--- src/rtl/grf_wb_pkg.sv ---
// Shared encodings for the register-file writeback front end and the load aligner.
package grf_wb_pkg;

    localparam logic [1:0] SRC_ALU  = 2'b00;
    localparam logic [1:0] SRC_MEM  = 2'b01;
    localparam logic [1:0] SRC_LINK = 2'b10;
    localparam logic [1:0] SRC_LUI  = 2'b11;

    localparam logic [2:0] LD_LW  = 3'b000;
    localparam logic [2:0] LD_LH  = 3'b001;
    localparam logic [2:0] LD_LHU = 3'b010;
    localparam logic [2:0] LD_LB  = 3'b011;
    localparam logic [2:0] LD_LBU = 3'b100;

    typedef enum logic [1:0] {
        IDLE     = 2'd0,
        WAIT_MEM = 2'd1,
        WRITE    = 2'd2
    } state_e;

endpackage

--- src/rtl/grf_wb_unit_load_align.sv ---
// Little-endian byte/halfword extraction and extension for loads; flags misaligned or illegal types.
module load_align
    import grf_wb_pkg::*;
(
    input  logic [2:0]  ldtype,
    input  logic [1:0]  addr_lo,
    input  logic [31:0] rdata,
    output logic [31:0] data,
    output logic        misalign
);

    logic [7:0]  byte_sel;
    logic [15:0] half_sel;

    always_comb begin
        byte_sel = rdata[7:0];
        case (addr_lo)
            2'd0: byte_sel = rdata[7:0];
            2'd1: byte_sel = rdata[15:8];
            2'd2: byte_sel = rdata[23:16];
            2'd3: byte_sel = rdata[31:24];
            default: byte_sel = rdata[7:0];
        endcase
        half_sel = addr_lo[1] ? rdata[31:16] : rdata[15:0];
    end

    always_comb begin
        data     = 32'h0;
        misalign = 1'b0;
        case (ldtype)
            LD_LW: begin
                data     = rdata;
                misalign = (addr_lo != 2'b00);
            end
            LD_LH: begin
                data     = {{16{half_sel[15]}}, half_sel};
                misalign = addr_lo[0];
            end
            LD_LHU: begin
                data     = {16'h0, half_sel};
                misalign = addr_lo[0];
            end
            LD_LB:  data = {{24{byte_sel[7]}}, byte_sel};
            LD_LBU: data = {24'h0, byte_sel};
            default: misalign = 1'b1;
        endcase
    end

endmodule

--- src/rtl/grf_wb_unit.sv ---
// Register-file write port sequencer: one writeback per request from ALU, memory, link or LUI.
//   state    | meaning
//   IDLE     | ready for a request
//   WAIT_MEM | load captured, waiting for mem_rvalid
//   WRITE    | write port driven for one cycle, done pulses
module grf_wb_unit
    import grf_wb_pkg::*;
#(
    parameter int unsigned LINK_OFFSET = 8,
    parameter int unsigned LINK_REG    = 31
) (
    input  logic        clk,
    input  logic        reset,
    input  logic        req_valid,
    output logic        req_ready,
    input  logic [4:0]  req_waddr,
    input  logic [1:0]  req_src,
    input  logic        req_link_ra,
    input  logic [31:0] req_alu,
    input  logic [31:0] req_pc,
    input  logic [15:0] req_imm,
    input  logic [2:0]  req_ldtype,
    input  logic [1:0]  req_addr_lo,
    input  logic        mem_rvalid,
    input  logic [31:0] mem_rdata,
    output logic [4:0]  Waddr,
    output logic        regwrite,
    output logic [31:0] Wdata,
    output logic        done,
    output logic        align_err,
    output logic        busy
);

    localparam logic [4:0]  LINK_DEST = 5'(LINK_REG);
    localparam logic [31:0] LINK_ADD  = 32'(LINK_OFFSET);

    state_e      state_q, state_d;
    logic [4:0]  dest_q, dest_d;
    logic [2:0]  ldtype_q, ldtype_d;
    logic [1:0]  addr_lo_q, addr_lo_d;
    logic [4:0]  waddr_q, waddr_d;
    logic [31:0] wdata_q, wdata_d;
    logic        regwrite_q, regwrite_d;
    logic        done_q, done_d;
    logic        align_err_q, align_err_d;

    logic [4:0]  req_dest;
    logic [31:0] req_result;
    logic [31:0] ld_data;
    logic        ld_misalign;

    load_align u_load_align (
        .ldtype   (ldtype_q),
        .addr_lo  (addr_lo_q),
        .rdata    (mem_rdata),
        .data     (ld_data),
        .misalign (ld_misalign)
    );

    always_comb begin
        req_dest = (req_src == SRC_LINK && req_link_ra) ? LINK_DEST : req_waddr;
        case (req_src)
            SRC_LINK: req_result = req_pc + LINK_ADD;
            SRC_LUI:  req_result = {req_imm, 16'h0};
            default:  req_result = req_alu;
        endcase
    end

    always_comb begin
        state_d     = state_q;
        dest_d      = dest_q;
        ldtype_d    = ldtype_q;
        addr_lo_d   = addr_lo_q;
        waddr_d     = waddr_q;
        wdata_d     = wdata_q;
        regwrite_d  = 1'b0;
        done_d      = 1'b0;
        align_err_d = 1'b0;
        case (state_q)
            IDLE: begin
                if (req_valid) begin
                    dest_d    = req_dest;
                    ldtype_d  = req_ldtype;
                    addr_lo_d = req_addr_lo;
                    if (req_src == SRC_MEM) begin
                        state_d = WAIT_MEM;
                    end else begin
                        state_d    = WRITE;
                        waddr_d    = req_dest;
                        wdata_d    = req_result;
                        regwrite_d = (req_dest != 5'd0);
                        done_d     = 1'b1;
                    end
                end
            end
            WAIT_MEM: begin
                if (mem_rvalid) begin
                    if (ld_misalign) begin
                        state_d     = IDLE;
                        align_err_d = 1'b1;
                    end else begin
                        state_d    = WRITE;
                        waddr_d    = dest_q;
                        wdata_d    = ld_data;
                        regwrite_d = (dest_q != 5'd0);
                        done_d     = 1'b1;
                    end
                end
            end
            WRITE:   state_d = IDLE;
            default: state_d = IDLE;
        endcase
    end

    always_ff @(posedge clk or posedge reset) begin
        if (reset) begin
            state_q     <= IDLE;
            dest_q      <= 5'd0;
            ldtype_q    <= 3'd0;
            addr_lo_q   <= 2'd0;
            waddr_q     <= 5'd0;
            wdata_q     <= 32'h0;
            regwrite_q  <= 1'b0;
            done_q      <= 1'b0;
            align_err_q <= 1'b0;
        end else begin
            state_q     <= state_d;
            dest_q      <= dest_d;
            ldtype_q    <= ldtype_d;
            addr_lo_q   <= addr_lo_d;
            waddr_q     <= waddr_d;
            wdata_q     <= wdata_d;
            regwrite_q  <= regwrite_d;
            done_q      <= done_d;
            align_err_q <= align_err_d;
        end
    end

    assign req_ready = (state_q == IDLE);
    assign busy      = (state_q != IDLE);
    assign Waddr     = waddr_q;
    assign Wdata     = wdata_q;
    assign regwrite  = regwrite_q;
    assign done      = done_q;
    assign align_err = align_err_q;

endmodule

--- config.mk ---
export PLATFORM = ihp-sg13g2
export DESIGN_NAME = grf_wb_unit
export DESIGN_NICKNAME = d
export VERILOG_FILES = /design/src/rtl/grf_wb_pkg.sv /design/src/rtl/grf_wb_unit_load_align.sv /design/src/rtl/grf_wb_unit.sv
export SDC_FILE = /design/constraint.sdc
export NUM_CORES = 1
export LEC_CHECK = 0
export ABC_AREA = 1
export BUFFER_PORTS_ARGS = -buffer_cell sg13g2_buf_2
export CORE_UTILIZATION = 51
export CTS_CLUSTER_DIAMETER = 60
export DETAILED_ROUTE_END_ITERATION = 12
export PLACE_DENSITY = 0.82
export SETUP_SLACK_MARGIN = 0.05
export SLEW_MARGIN = 20
export SYNTH_ARGS = -nofsm -noshare
export SYNTH_HDL_FRONTEND = slang
export SYNTH_SLANG_ARGS = --single-unit
--- constraint.sdc ---
create_clock -name clk -period 2.4 [get_ports clk]
set_clock_uncertainty 0.1 [all_clocks]
set_input_delay 0.24 -clock clk [delete_from_list [all_inputs] [get_ports clk]]
set_output_delay 0.24 -clock clk [all_outputs]
set_load 0.01 [all_outputs]
==> results.py, run 1 <==
metrics = {
    "cells_and_area": {
        "nFillCells": 746,
        "area_growth_pct": 24.8,
        "drive_above_1_share": 0.252,
        "n_antenna_cell": 0,
        "fin_nets": 902,
    },
    "drt": {
        "ant_nets": 0,
        "wl_per_cell_um": 27.3,
        "drc_errors": 0,
        "wl_um": 21200,
        "num_vias": 4804,
        "routed_via_density": 6.20,
        "first_iter_violations": 439,
        "dr.pass1.iters": 5,
    },
    "global_route": {
        "grt_max_degree": 9,
        "grt_pass1_vias": 4635,
        "grt_pass1_wl_um": 32100,
        "antenna_found_initial": 0,
        "gr-total-overflow": 0,
        "grtUsageTotal": 0.122,
    },
    "floorplanning": {
        "dieArea_um2": 23300,
        "start_util": 0.530,
        "fp-row-count": 30,
        "die_x_um": 152,
        "ios": 171,
        "core_area_um2": 13300,
        "nWellTaps": 0,
        "die_y_um": 152,
    },
    "power": {
        "p_int_mw": 2.44,
        "seqPwrFrac": 0.499,
        "pwr-share-comb": 0.411,
        "powerDensity_nw_per_um2": 425,
        "power.switching_mw": 1.29,
        "p_sw_frac": 0.345,
        "fin_total_pwr_mw": 3.73,
        "clkPwrFrac": 0.090,
        "leakagePower_nw": 320,
        "ir_drop_mv": 5.31,
    },
    "worst_setup_path": {
        "cp.buffers_inverters": 1,
        "worstPathRequired_ns": 2.43,
        "ff2ff_setup_slack_ns": 0.48,
        "crit_family": "simple AND/OR/NAND/NOR gates",
        "worst_setup_path_start_kind": "input port",
        "endpoint_kind": "register",
        "worst_path_max_delay_cell": "nand4_1",
        "crit_chain": "buf_2 > nand2_2 > nor3_2 > nand4_1 > nor3_2 > nand4_1 > nor3_2 > nand3_1 > nor3_2 > nand2_1 > nand2_1 > nand3_1 > nand2_1 > nand2_2 > nand2_2",
        "cpPeakStageDelay_ns": 0.26,
        "crit_arrival_ns": 2.21,
        "worstSetupPathType": "input port to register",
        "cp_common_cell": "nor3_2",
        "critPathMaxFanout": 6,
    },
    "sta": {
        "layout_setup_ws_ns": 0.212,
        "final_hold_viol_count": 0,
        "min_period_over_period": 0.912,
        "max_freq_ghz": 0.457,
        "grt_setup_unrepaired": "false",
        "worst_pin_slew_ns": 0.305,
        "slew_headroom": 0.878,
        "finalSetupTns_ns": 0,
        "drv_fanout": 0,
        "slew_viol_final": 0,
        "finalCriticalPeriod_ns": 2.19,
        "setup_viol": 0,
    },
    "placement": {
        "dp_hpwl_um": 18200,
        "place_ws_ns": 0.0635,
        "gp_congestion": 0.573,
        "port_buffers": 170,
    },
    "min_path": {
        "hold_class": "input port to register",
    },
    "synthesis": {
        "synth.area.top_cells": "dfrbpq_1 36%, nand2_1 9.8%, o21ai_1 8.9%",
        "syn_inst": 571,
        "ys_seq_area_frac": 0.362,
        "syn-num-nets": 700,
        "synth_area_um2": 7040,
        "synth_top_cell_area_share": 0.362,
        "synth_cell_types": 26,
        "synth-seq-cells": 52,
        "avgSynthCellArea_um2": 12.3,
        "yosys_most_used_dff": "dfrbpq_1",
        "yosysTopAreaCell": "dfrbpq_1",
        "yosys_warnings": 1,
    },
    "status": {
        "status": "finished, final reports clean",
    },
    "clock_tree": {
        "clock_sinks": 52,
        "hold_buffers": 0,
        "clkTransAtPathRegs_ns": 0.05,
        "clk_latency_ns": 0.24,
        "cts_resized": 0,
        "cts_buffers": 9,
        "root_buffer": "buf_4",
        "clockBufferDepth": 2,
        "cts_setup_buffers": 0,
        "h-tree-depth": 3,
        "cts_tree": "built",
    },
    "run": {
        "max-cap-violations": 0,
    },
}
-- worst register-to-register path: stages (launching register included) --
cell and delay [ns]:
dfrbpq_1 0.20, nor2_1 0.12, inv_1 0.05, nor2_1 0.20, a21oi_1 0.12, o21ai_1 0.09
nand2_1 0.10, nand2_1 0.06, buf_1 0.16, buf_1 0.20, buf_1 0.21, nor3_1 0.10
a21o_1 0.12
-- kinds of logic (layout without fill, tap and decap cells) --
logic type / Yosys count / after routing / share of synthesized area
xor gates and xnor gates: 1 / 1 / 0.00206
AOI/OAI and AO/OA: 149 / 149 / 0.215
and+or+nand+nor: 248 / 248 / 0.294
DFF: 52 / 52 / 0.362
muxes: 5 / 5 / 0.0129
buffers and inverters: 116 / 320 / 0.114
-- metrics by stage --
step,util,instance area (um^2),instances,hold slack (ns)
finish,0.661,8790,775,0.0631
global route,0.661,8790,775,0.0342
CTS,0.661,8790,775,0.0498
detailed placement,0.650,8630,762,0.183
global placement,0.650,8630,762,0.180
floorplan,-,7040,571,0.191
-- final timing paths --
kind                                         start                  endpoint  depth (start not counted)
max                                      req_pc[3]     Wdata[31]$_DFFE_PP0P_                         15
min                                 req_addr_lo[1]  addr_lo_q[1]$_DFFE_PP0P_                          3
max reg2reg                ldtype_q[1]$_DFFE_PP0P_      Wdata[5]$_DFFE_PP0P_                         12
min reg2reg                   Waddr[1]$_DFFE_PP0P_      Waddr[1]$_DFFE_PP0P_                          2
max in group asynchronous                    reset      Wdata[9]$_DFFE_PP0P_                          5
min in group asynchronous                    reset      Waddr[0]$_DFFE_PP0P_                          2
-- final cells by class --
cell class	count	area [um^2]	share of cell area
Sequential cell	52	2550	0.290
Clock buffer	9	131	0.0149
Inverter	86	483	0.0549
Clock inverter	4	21.8	0.00248
Multi-Input combinational cell	403	3690	0.420
Timing Repair Buffer	221	1920	0.218
-- routing by layer --
layer   track usage  vias to the layer above  routed length [um]
Metal3        0.176                      237                8680
Metal2        0.321                     2209               10900
Metal5            0                        -                  28
Metal1            -                     2352                   -
Metal4      0.00863                        6                1550
-- layout by cell type, fill, tap and decap left out --
cell	synthesis	routed
buf_4	0	9
nand2_1	95	95
a221oi_1	20	20
a21oi_1	46	46
nor3_1	12	12
nor4_1	3	3
o21ai_1	69	69
inv_2	1	1
inv_8	1	1
nand2_2	7	7
nand3_1	60	60
and2_1	7	7
a21oi_2	1	1
inv_1	84	88
nor2b_1	2	2
mux2_1	5	5
xnor2_1	1	1
nand4_1	5	5
nor3_2	4	4
nand2b_1	14	14
nor2_1	38	38
buf_2	0	172
dfrbpq_1	52	52
a21o_1	13	13
nand3b_1	1	1
buf_1	23	49
-- Yosys cell counts, drive strengths merged, types with 7 or more instances --
cell type	count
a221oi	20
o21ai	69
nand2b	14
a21oi	47
inv	86
buf	29
dfrbpq	52
and2	7
a21o	13
nand3	60
nor2	38
nor3	16
nand2	102
-- power by group through the flow --
stage | Combinational (mW) | Sequential [mW] | Clock (mW)
floorplan | 0.879 | 1.89 | 0
global placement | 1.46 | 1.86 | 0
detailed placement | 1.51 | 1.87 | 0
CTS | 1.53 | 1.86 | 0.338
global route | 1.70 | 1.89 | 0.367
finish | 1.53 | 1.86 | 0.336
-- state kept, by name, indices dropped and copies added (netlist names) --
register and cells:
addr_lo_q 2, regwrite 1, Waddr 5, done 1, Wdata 32, ldtype_q 3, state_q 2, dest_q 5
align_err 1
(Power assumes the default switching activity.)
==> run 2, diff against run 1 <==
--- a/config.mk
+++ b/config.mk
@@ -9,8 +9,10 @@
 export BUFFER_PORTS_ARGS = -buffer_cell sg13g2_buf_2
 export CORE_UTILIZATION = 51
 export CTS_CLUSTER_DIAMETER = 60
+export CTS_CLUSTER_SIZE = 4
 export DETAILED_ROUTE_END_ITERATION = 12
 export PLACE_DENSITY = 0.82
+export REMOVE_ABC_BUFFERS = 1
 export SETUP_SLACK_MARGIN = 0.05
 export SLEW_MARGIN = 20
 export SYNTH_ARGS = -nofsm -noshare
==> results.py, run 2 (synthesis results as in run 1) <==
metrics = {
    "sta": {
        "grt_setup_unrepaired": "false",
        "slew_viol_final": 0,
        "drv_fanout": 0,
        "min_period_over_period": 0.842,
        "max_freq_ghz": 0.495,
        "finalCriticalPeriod_ns": 2.02,
        "worst_pin_slew_ns": 0.307,
        "layout_setup_ws_ns": 0.379,
        "setup_viol": 0,
        "final_hold_viol_count": 0,
        "slew_headroom": 0.877,
    },
    "clock_tree": {
        "hold_buffers": 0,
        "clock_sinks": 52,
        "clkTransAtPathRegs_ns": 0.06,
        "cts_resized": 0,
        "clockBufferDepth": 2,
        "h-tree-depth": 3,
        "clk_latency_ns": 0.23,
        "cts_tree": "built",
        "cts_buffers": 9,
        "root_buffer": "buf_4",
        "cts_setup_buffers": 0,
    },
    "worst_setup_path": {
        "critPathMaxFanout": 6,
        "worstPathRequired_ns": 2.42,
        "crit_chain": "buf_2 > nand2_2 > nor3_2 > nand4_1 > nor3_2 > nand4_1 > nor3_2 > nand3_1 > nor3_2 > nand3_1 > nand2_1 > nand2_2 > nand2_2 > nand2_2 > nand2_2",
        "worstSetupPathType": "input port to register",
        "ff2ff_setup_slack_ns": 0.41,
        "worst_setup_path_start_kind": "input port",
        "worst_path_max_delay_cell": "nand3_1",
        "endpoint_kind": "register",
        "r2r-start": "addr_lo_q[1]$_DFFE_PP0P_",
        "crit_arrival_ns": 2.05,
        "reg2reg_depth": 12,
        "cpPeakStageDelay_ns": 0.22,
        "critPathLaunch": "req_pc[4]",
        "rr_endpoint": "Wdata[20]$_DFFE_PP0P_",
        "cp_common_cell": "nand2_2",
    },
    "drt": {
        "dr.pass1.iters": 4,
        "num_vias": 4670,
        "wl_per_cell_um": 26.1,
        "ant_nets": 0,
        "routed_via_density": 6.00,
        "drc_errors": 0,
        "first_iter_violations": 338,
        "wl_um": 20300,
    },
    "cells_and_area": {
        "n_antenna_cell": 0,
        "nFillCells": 763,
        "stdcell_area_um2": 8800,
        "mostFrequentLayoutCells": "170 x buf_2, 95 x nand2_1, 88 x inv_1",
        "drive_above_1_share": 0.248,
        "area_growth_pct": 25.1,
        "fin_nets": 905,
        "final_common_cell": "buf_2",
        "largest_register_ffs": 32,
    },
    "power": {
        "fin_total_pwr_mw": 3.70,
        "powerDensity_nw_per_um2": 420,
        "ir_drop_mv": 5.86,
        "leakagePower_nw": 316,
    },
    "global_route": {
        "grtUsageTotal": 0.116,
        "antenna_found_initial": 0,
        "grt_pass1_vias": 4559,
        "gr-total-overflow": 0,
        "grt_max_degree": 9,
        "grt_pass1_wl_um": 30700,
    },
    "floorplanning": {
        "core_area_um2": 13300,
        "fp-row-count": 30,
        "ios": 171,
        "die_y_um": 152,
        "die_x_um": 152,
        "nWellTaps": 0,
        "start_util": 0.530,
        "dieArea_um2": 23300,
    },
    "min_path": {
        "hold_end": "ldtype_q[1]$_DFFE_PP0P_",
        "min_path_cells": 3,
        "min_from": "req_ldtype[1]",
        "hold_class": "input port to register",
    },
    "placement": {
        "placed_cell_area_um2": 8650,
        "dp_hpwl_um": 17400,
        "place_ws_ns": 0.164,
        "gp_congestion": 0.564,
        "port_buffers": 170,
    },
    "run": {
        "max-cap-violations": 0,
    },
    "status": {
        "status": "finished, final reports clean",
    },
}
[run 2: changes by cell type in the layout (fill, tap and decap cells not counted)]
cell   change
buf_2      -2
buf_1      +5
[run 2: cell type report]
cell class / count / area [um^2] / share of cell area
inverter: 86 / 483 / 0.0548
clock buffer: 9 / 131 / 0.0148
multi-input combinational: 403 / 3690 / 0.419
clock inverter: 4 / 21.8 / 0.00247
sequential: 52 / 2550 / 0.289
timing repair buffer: 224 / 1930 / 0.220
[run 2: per-layer routing]
metal / global-route usage / wire length [um] / vias to the layer above
Metal1: - / - / 2361
Metal2: 0.299 / 10400 / 2114
Metal3: 0.174 / 8610 / 189
Metal4: 0.00628 / 1230 / 6
Metal5: 0 / 34 / -
[run 2: stage by stage]
stage / hold WS, ns / utilization / instances / setup TNS, ns
finish: 0.0741 / 0.663 / 778 / 0
global route: 0.0524 / 0.663 / 778 / 0
CTS: 0.0610 / 0.663 / 778 / 0
detailed placement: 0.182 / 0.651 / 765 / 0
global placement: 0.179 / 0.651 / 765 / 0
floorplan: 0.191 / - / 541 / -2.49
[run 2: critical path: cells and delay by family]
family	cells	cell delay (ns)
and+or+nand+nor	14	1.73
buffers and inverters	1	0.07
[run 2: how the worst max path moves through the flow]
| stage | end | slack, ns | depth (start not counted) |
|---|---|---|---|
| 2_1_floorplan | Wdata[13]$_DFFE_PP0P_ | -0.14 | 8 |
| 3_3_place_gp | Wdata[29]$_DFFE_PP0P_ | 0.32 | 15 |
| 4_1_cts | Wdata[31]$_DFFE_PP0P_ | 0.42 | 15 |
| 3_5_place_dp | Wdata[29]$_DFFE_PP0P_ | 0.16 | 15 |
| 6_report | Wdata[29]$_DFFE_PP0P_ | 0.38 | 15 |
| 5_1_grt | Wdata[29]$_DFFE_PP0P_ | 0.14 | 15 |
[run 2: power breakdown]
group,internal [mW],switching (mW)
registers,1.71,0.131
clock network,0.144,0.195
logic,0.588,0.925
total,2.44,1.25
==> run 3, diff against run 2 <==
==> constraint.sdc (replaced) <==
create_clock -name clk -period 2 [get_ports clk]
set_clock_uncertainty 0.1 [all_clocks]
set_input_delay 0.2 -clock clk [delete_from_list [all_inputs] [get_ports clk]]
set_output_delay 0.2 -clock clk [all_outputs]
set_load 0.01 [all_outputs]
==> results.py, run 3 (synthesis results as in run 1) <==
metrics = {
    "clock_tree": {
        "cts_buffers": 9,
        "clkTransAtPathRegs_ns": 0.06,
        "cts_tree": "built",
        "clockBufferDepth": 2,
        "clk_latency_ns": 0.23,
        "clock_sinks": 52,
        "root_buffer": "buf_4",
        "h-tree-depth": 3,
    },
    "min_path": {
        "hold_class": "input port to register",
    },
    "cells_and_area": {
        "fin_nets": 913,
        "mostFrequentLayoutCells": "171 x buf_2, 95 x nand2_1, 87 x inv_1",
        "final_common_cell": "buf_2",
        "post-route-util": 0.671,
        "area_growth_pct": 26.6,
        "drive_above_1_share": 0.252,
        "n_antenna_cell": 0,
        "largest_register_ffs": 32,
    },
    "floorplanning": {
        "fp-row-count": 30,
        "die_y_um": 152,
        "dieArea_um2": 23300,
        "ios": 171,
        "nWellTaps": 0,
        "die_x_um": 152,
        "start_util": 0.530,
        "core_area_um2": 13300,
    },
    "global_route": {
        "grtUsageTotal": 0.114,
        "gr-total-overflow": 0,
        "grt_pass1_wl_um": 30100,
        "grt-busiest-layer": "Metal2",
        "use_metal4": 0.00451,
        "antenna_found_initial": 0,
        "grt_use_metal2": 0.289,
        "grt_max_degree": 9,
        "grt_pass1_vias": 4545,
        "grt_use_metal3": 0.175,
    },
    "sta": {
        "slew_headroom": 0.843,
        "slew_viol_final": 0,
        "min_period_over_period": 0.915,
        "grt_setup_unrepaired": "false",
        "worst_pin_slew_ns": 0.393,
        "final_hold_viol_count": 0,
        "finalCriticalPeriod_ns": 1.83,
        "finalSetupTns_ns": 0,
        "drv_fanout": 0,
        "max_freq_ghz": 0.547,
        "setup_viol": 0,
    },
    "drt": {
        "num_vias": 4628,
        "wl_per_cell_um": 25.4,
        "wl_um": 20000,
        "dr.pass1.iters": 5,
        "first_iter_violations": 295,
        "drc_errors": 0,
        "ant_nets": 0,
        "routed_via_density": 5.89,
    },
    "worst_setup_path": {
        "cp_common_cell": "nand2_2",
        "ff2ff_setup_slack_ns": 0.24,
        "critPathMaxFanout": 6,
        "crit_arrival_ns": 1.86,
        "worst_setup_path_start_kind": "input port",
        "cp.buffers_inverters": 1,
        "worst_path_max_delay_cell": "nor3_2",
        "worstPathRequired_ns": 2.03,
        "worstSetupPathType": "input port to register",
        "crit_chain": "buf_2 > nand2_2 > nor3_2 > nand4_1 > nor3_2 > nand4_1 > nor3_2 > nand3_1 > nor3_2 > nand3_1 > nand2_1 > nand2_2 > nand2_2 > nand2_2 > nand2_2",
        "endpoint_kind": "register",
        "cpPeakStageDelay_ns": 0.21,
        "crit_family": "simple AND/OR/NAND/NOR gates",
    },
    "placement": {
        "dp_hpwl_um": 16800,
        "port_buffers": 170,
        "gp_congestion": 0.576,
    },
    "power": {
        "leakagePower_nw": 315,
        "ir_drop_mv": 8.95,
        "powerDensity_nw_per_um2": 505,
    },
    "status": {
        "status": "finished, final reports clean",
    },
    "run": {
        "max-cap-violations": 0,
    },
}
run 3: cell types whose count changed in the layout (fill, tap and decap cells not counted):
cell	before	now
inv_1	88	87
buf_4	9	10
buf_8	0	2
dlygate4sd3_1	0	1
buf_2	170	171
buf_1	54	57
inv_2	1	2
run 3: layout make-up:
cell class,instances,area (um^2)
Clock buffer,9,131
Clock inverter,4,21.8
Fill cell,738,4370
Inverter,86,484
Multi-Input combinational cell,403,3690
Sequential cell,52,2550
Timing Repair Buffer,232,2040
run 3: power by group:
group | switching (mW) | internal (mW) | total, mW
logic | 1.12 | 0.756 | 1.87
registers | 0.163 | 2.05 | 2.22
clock network | 0.242 | 0.172 | 0.414
total | 1.52 | 2.98 | 4.50
run 3: worst paths after layout:
path                                          start                 endpoint  depth (start not counted)
setup / recovery                          req_pc[3]    Wdata[29]$_DFFE_PP0P_                         15
max in group asynchronous                     reset    Wdata[26]$_DFFE_PP0P_                          4
hold / removal                        req_ldtype[2]  ldtype_q[2]$_DFFE_PP0P_                          3
hold reg to reg                Waddr[4]$_DFFE_PP0P_     Waddr[4]$_DFFE_PP0P_                          2
setup reg to reg           addr_lo_q[1]$_DFFE_PP0P_    Wdata[19]$_DFFE_PP0P_                         12
min in group asynchronous                     reset     Wdata[9]$_DFFE_PP0P_                          2
run 3: through the flow:
step	total power [mW]	hold slack [ns]	setup WS (ns)	instances	area [um^2]
after floorplan	3.22	0.191	-0.541	541	6720
after global placement	4.00	0.178	0.0697	769	8720
after detailed placement	4.08	0.180	-0.0508	769	8720
after CTS	4.50	0.0159	0.201	782	8870
after global routing	4.79	0.0101	0.0236	786	8910
final	4.50	0.0339	0.171	786	8910
run 3: worst min-delay path, delay by kind of cell:
kind / cells / cell delay (ns)
buf+inv: 1 / 0.06
simple gates: 1 / 0.04
compound gates: 1 / 0.04
run 3: timing repair:
item / CTS / global route
gates resized for setup: 0 / 1
endpoints found under the hold margin: 0 / 1
setup buffers: 0 / 3
setup endpoints to repair: 0 / 5
hold buffers: 0 / 1
run 3: per-layer routing:
| layer | part of all wire | vias to the layer above | wire length [um] |
|---|---|---|---|
| Metal4 | 0.049 | 5 | 975 |
| Metal3 | 0.43 | 172 | 8650 |
| Metal2 | 0.52 | 2073 | 10300 |
| Metal5 | 0.0020 | - | 40 |
| Metal1 | - | 2378 | - |
